[src/rtl/seq_pattern_detect_pkg.sv]
// Shared definitions for the sequencer blocks: FSM state encodings and the
// default pattern-detector constants.
package seq_pattern_detect_pkg;

    typedef enum logic {
        ST_FILL = 1'b0,
        ST_HUNT = 1'b1
    } seq_state_t;

    localparam int unsigned DEF_PAT_LEN = 4;
    localparam logic [3:0]  DEF_PATTERN = 4'b1101;
    localparam bit          DEF_OVERLAP = 1'b1;
    localparam int unsigned DEF_CNT_W   = 8;

endpackage

[src/rtl/seq_pattern_detect_sat_counter.sv]
// Saturating event counter with a sticky "reached all-ones" flag.
module sat_counter #(
    parameter int unsigned W = 8
) (
    input  logic         clk,
    input  logic         rst_n,
    input  logic         inc,
    input  logic         clr,
    output logic [W-1:0] val,
    output logic         sat
);

    localparam logic [W-1:0] TOP_MINUS_ONE = {{(W-1){1'b1}}, 1'b0};

    // Count up on inc, hold at all-ones; clear dominates; flag sets as the top is reached
    always_ff @(posedge clk or negedge rst_n) begin
        if (!rst_n) begin
            val <= '0;
            sat <= 1'b0;
        end else if (clr) begin
            val <= '0;
            sat <= 1'b0;
        end else if (inc && (val != '1)) begin
            val <= val + 1'b1;
            if (val == TOP_MINUS_ONE) begin
                sat <= 1'b1;
            end
        end
    end

endmodule

[src/rtl/seq_pattern_detect.sv]
// Serial pattern detector: sliding window over a valid-qualified bit stream,
// 1-cycle match pulse and a saturating match counter.
module seq_pattern_detect
    import seq_pattern_detect_pkg::*;
#(
    parameter int unsigned        PAT_LEN = DEF_PAT_LEN,
    parameter logic [PAT_LEN-1:0] PATTERN = DEF_PATTERN,
    parameter bit                 OVERLAP = DEF_OVERLAP,
    parameter int unsigned        CNT_W   = DEF_CNT_W
) (
    input  logic             clk_i,
    input  logic             rst_n_i,
    input  logic             bit_i,
    input  logic             bit_valid_i,
    input  logic             clear_i,
    output logic             match_o,
    output logic [CNT_W-1:0] match_cnt_o,
    output logic             cnt_sat_o,
    output logic             armed_o
);

    localparam int unsigned        FILL_W    = $clog2(PAT_LEN);
    localparam logic [FILL_W-1:0]  FILL_LAST = FILL_W'(PAT_LEN - 2);
    localparam logic [FILL_W-1:0]  FILL_MAX  = FILL_W'(PAT_LEN - 1);

    seq_state_t          state;
    seq_state_t          state_next;
    // Only the newest PAT_LEN-1 bits of history ever reach the comparator,
    // so the oldest bit of the full-width window is not stored.
    logic [PAT_LEN-2:0]  hist;
    logic [FILL_W-1:0]   fill;
    logic [PAT_LEN-1:0]  cand;
    logic                accept;
    logic                hit;

    // A bit arriving with clear is dropped and can never complete a match
    assign accept = bit_valid_i && !clear_i;
    assign cand   = {hist, bit_i};
    assign hit    = accept && (state == ST_HUNT) && (cand == PATTERN);

    // State register
    always_ff @(posedge clk_i or negedge rst_n_i) begin
        if (!rst_n_i) begin
            state <= ST_FILL;
        end else begin
            state <= state_next;
        end
    end

    // Next state: leave FILL once the window is full, restart after a hit when not overlapping
    always_comb begin
        state_next = state;
        if (clear_i) begin
            state_next = ST_FILL;
        end else if (accept) begin
            case (state)
                ST_FILL: if (fill == FILL_LAST) state_next = ST_HUNT;
                ST_HUNT: if (hit && !OVERLAP)   state_next = ST_FILL;
                default: state_next = ST_FILL;
            endcase
        end
    end

    // Outputs decoded from state
    always_comb begin
        armed_o = (state == ST_HUNT);
    end

    // Window shift register, advances on every accepted bit
    always_ff @(posedge clk_i or negedge rst_n_i) begin
        if (!rst_n_i) begin
            hist <= '0;
        end else if (clear_i) begin
            hist <= '0;
        end else if (accept) begin
            hist <= cand[PAT_LEN-2:0];
        end
    end

    // Fill counter: accepted bits since the window restarted, saturating
    always_ff @(posedge clk_i or negedge rst_n_i) begin
        if (!rst_n_i) begin
            fill <= '0;
        end else if (clear_i) begin
            fill <= '0;
        end else if (accept) begin
            if (hit && !OVERLAP) begin
                fill <= '0;
            end else if (fill != FILL_MAX) begin
                fill <= fill + 1'b1;
            end
        end
    end

    // Match pulse, one cycle per hit
    always_ff @(posedge clk_i or negedge rst_n_i) begin
        if (!rst_n_i) begin
            match_o <= 1'b0;
        end else begin
            match_o <= hit;
        end
    end

    sat_counter #(
        .W (CNT_W)
    ) u_match_cnt (
        .clk   (clk_i),
        .rst_n (rst_n_i),
        .inc   (hit),
        .clr   (clear_i),
        .val   (match_cnt_o),
        .sat   (cnt_sat_o)
    );

endmodule

[config.mk]
export PLATFORM = asap7
export DESIGN_NAME = seq_pattern_detect
export DESIGN_NICKNAME = d
export VERILOG_FILES = /design/src/rtl/seq_pattern_detect_pkg.sv /design/src/rtl/seq_pattern_detect_sat_counter.sv /design/src/rtl/seq_pattern_detect.sv
export SDC_FILE = /design/constraint.sdc
export NUM_CORES = 1
export LEC_CHECK = 0
export BUFFER_PORTS_ARGS = -buffer_cell BUFx2_ASAP7_75t_R
export CAP_MARGIN = 30
export CORE_MARGIN = 1
export CORE_UTILIZATION = 35
export CORNER = WC
export CTS_CLUSTER_DIAMETER = 20
export DETAILED_ROUTE_END_ITERATION = 16
export GPL_TIMING_DRIVEN = 0
export HOLD_SLACK_MARGIN = 6.0
export PLACE_DENSITY = 0.6
export SKIP_CTS_REPAIR_TIMING = 1
export SYNTH_ARGS = -nofsm -noshare
export SYNTH_HDL_FRONTEND = slang
export SYNTH_HIERARCHICAL = 1
export SYNTH_MINIMUM_KEEP_SIZE = 0
export SYNTH_SLANG_ARGS = --single-unit
[constraint.sdc]
# times in ps, capacitances in fF
create_clock -name clk_i -period 1166 [get_ports clk_i]
set_clock_uncertainty 20 [all_clocks]
set_input_delay 233.2 -clock clk_i [delete_from_list [all_inputs] [get_ports clk_i]]
set_output_delay 233.2 -clock clk_i [all_outputs]
set_load 2 [all_outputs]
==> metrics.txt <==
status finished, final reports clean; area grow syn2layout 24.6%; drt wl/cell roughly 1.3 um; Least-Margin Pin Slew 108 ps; Final WS setup between 600 and 700 ps; nets@finish 127; Tcrit/Tclk final 0.483; Max Cap Viol 0; root buffer cell BUFx2; Clock Sinks 16; largest net degree at the start of global routing 17; RSZ-0062 raised after global routing false; GR peak layer M2; synthesized area per cell roughly 0.14 um2; initial core utilization 0.372; clock share of power 0.359; Hold Crit Class flop to flop; M2 Usage GRT 0.0944; CTS max path bufs 2; Mapped Area roughly 13 um2; GR Util M4 0.0108; PwrDens ~1100 nW/um2; via density per instance between 5 and 6; vias in the first global route 830; Critical Path Max Stage Delay around 76 ps; clk slew on worst S/H paths between 40 and 50 ps; crit start category primary input; Slew Limit Headroom 0.662; grt ovf 0; GPL Wtd Cong 0.490; IO buf count 14; global-route wire length before repair approximately 350 um; switching portion of total power 0.331; drt drc 0; CP Class primary input to flop; Row Count 21; crit path cell chain BUFx2 -> INVx1 -> AND4x1 -> AND4x1 -> INVx1 -> OR5x1 -> OA21x2 -> NOR2x1; Final Power roughly 17 uW; Hold Crit Depth 1; CP endpoint kind flop; slowest stage cell, crit path OR5x1; Fmax ~1.8 GHz; maximum ir drop on the vdd rail between 0.2 and 0.3 mV; Fin Hold WS around 70 ps; Ports 16; Ys Warns 33; CTS tree done; sequential element share of the synthesized area 0.484; Inserted Clock Buffers 3; Combinational Power Share 0.157; die area ~64 um2; Hold Crit Start u_match_cnt/val[7]$_DFFE_PN0P_; CP arrival a little under 600 ps; Adder-Cell Fraction of Synth Area 0; simple-gate share of the synthesized area 0.199; Final Util 0.463; final setup TNS 0 ps; post-synthesis xor/xnor area fraction 0.0140; leading cell types in the layout, fill and taps excluded BUFx2 (21), INVx1 (16), DFFASRHQNx1 (16), TIEHIx1 (16); worst reg2reg startpoint hist[2]$_DFFE_PN0P_; number of synthesized register bits 16; flop2flop setup slack 724 ps; r2r worst-path depth 7; P_leak roughly 160 nW; Routed Antenna Nets 0; Core Area 33.7 um2; CP Data Required Time between 1000 and 1500 ps; ratio of cells with drive above 1 in the final layout 0.375; Pins Over Slew Limit 0; synth unique cells 28; internal power between 10 and 15 uW; Die X 7.98 um; CP Launch Point clear_i; WHS Endpoint u_match_cnt/val[7]$_DFFE_PN0P_; n_diodes 0; Detail Placement HPWL 155 um; Die Height 7.98 um; crit-path max FO 6; M3 usage 0.0804; Final setup viols 0; Reg power frac 0.484; Compound-Gate Fraction of Synth Area 0.151; CTS HTree Levels 1; drt pass-1 iters 2; min cycle time layout around 560 ps; Sw Pwr around 5.5 uW; most common cell after layout, fill and taps aside BUFx2; gr usage total 0.0424; vias after detailed routing ~830; 1st-iter DRT viols 14; largest family of logic cells by synthesized area simple AND/OR/NAND/NOR gates; WL final around 200 um; Worst-Skew Late Latency roughly 64 ps; pre-CTS WS about 530 ps; Reg2Reg Capture Point u_match_cnt/sat$_DFFE_PN0P_; Synth Instances 89; count of final hold-check violations 0
-- stage by stage --
step / area, um2 / instances
2_1_floorplan: 13.1 / 103
3_3_place_gp: 15.4 / 159
3_5_place_dp: 15.4 / 159
4_1_cts: 15.6 / 162
5_1_grt: 15.6 / 162
6_report: 15.6 / 162
-- area by class of cell --
class	count	area, um2
Fill cell	182	18.1
Sequential cell	16	6.07
Multi-Input combinational cell	43	4.56
Tap cell	42	1.22
Timing Repair Buffer	14	1.02
Inverter	20	0.962
Buffer	8	0.846
Tie cell	16	0.700
Clock buffer	3	0.219
-- power by group through the flow --
stage               registers, mW  clock network, mW  logic (mW)
finish                    0.00800            0.00592     0.00259
global route              0.00802            0.00638     0.00275
CTS                       0.00800            0.00600     0.00261
detailed placement        0.00824                  0     0.00259
global placement          0.00823                  0     0.00257
floorplan                 0.00822                  0     0.00198
-- Yosys cell counts (all sizes together) --
cell        n  area, um2
XNOR2       1      0.175
NOR3        1      0.160
NOR2        5      0.437
OR3         3      0.262
BUF         8      0.846
AND3        3      0.277
OA21        5      0.510
TIEHI       2     0.0875
AOI211      2      0.350
OA211       5      0.583
AND4        4      0.423
OR4         2      0.204
OR2         2      0.175
AND2        1     0.0875
NAND2       4      0.350
OR5         1      0.117
AOI21       1      0.117
OAI22       1      0.146
DFFASRHQN  16       6.07
INV        20      0.962
AO21        2      0.190
-- logic make-up after synthesis --
kind of cell | count (synthesis)
xor+xnor | 1
compound gates | 16
buf+inv | 28
other cells | 2
flops | 16
simple gates | 26
-- critical path, delay by kind of cell --
family | cells | cell delay (ps)
simple gates | 4 | 208
buf+inv | 3 | 97
compound gates | 1 | 40
-- routing by layer --
metal	routed length, um	vias up
M6	0	0
M4	10	13
M3	94	37
M5	11	0
M7	0	-
M2	87	454
M1	-	327
-- how the worst max path moves through the flow --
stage	end	slack (ps)	depth (start not counted)
2_1_floorplan	u_match_cnt/sat$_DFFE_PN0P_	589	7
3_3_place_gp	u_match_cnt/sat$_DFFE_PN0P_	530	8
3_5_place_dp	u_match_cnt/sat$_DFFE_PN0P_	528	8
4_1_cts	u_match_cnt/sat$_DFFE_PN0P_	603	8
5_1_grt	u_match_cnt/sat$_DFFE_PN0P_	596	8
6_report	u_match_cnt/sat$_DFFE_PN0P_	603	8
-- registers in the layout (all words and copies together) (netlist names) --
register	count
u_match_cnt/val	8
match_o	1
armed_o	1
u_match_cnt/sat	1
fill	2
hist	3
No activity file was read; power rests on OpenSTA's default activity.
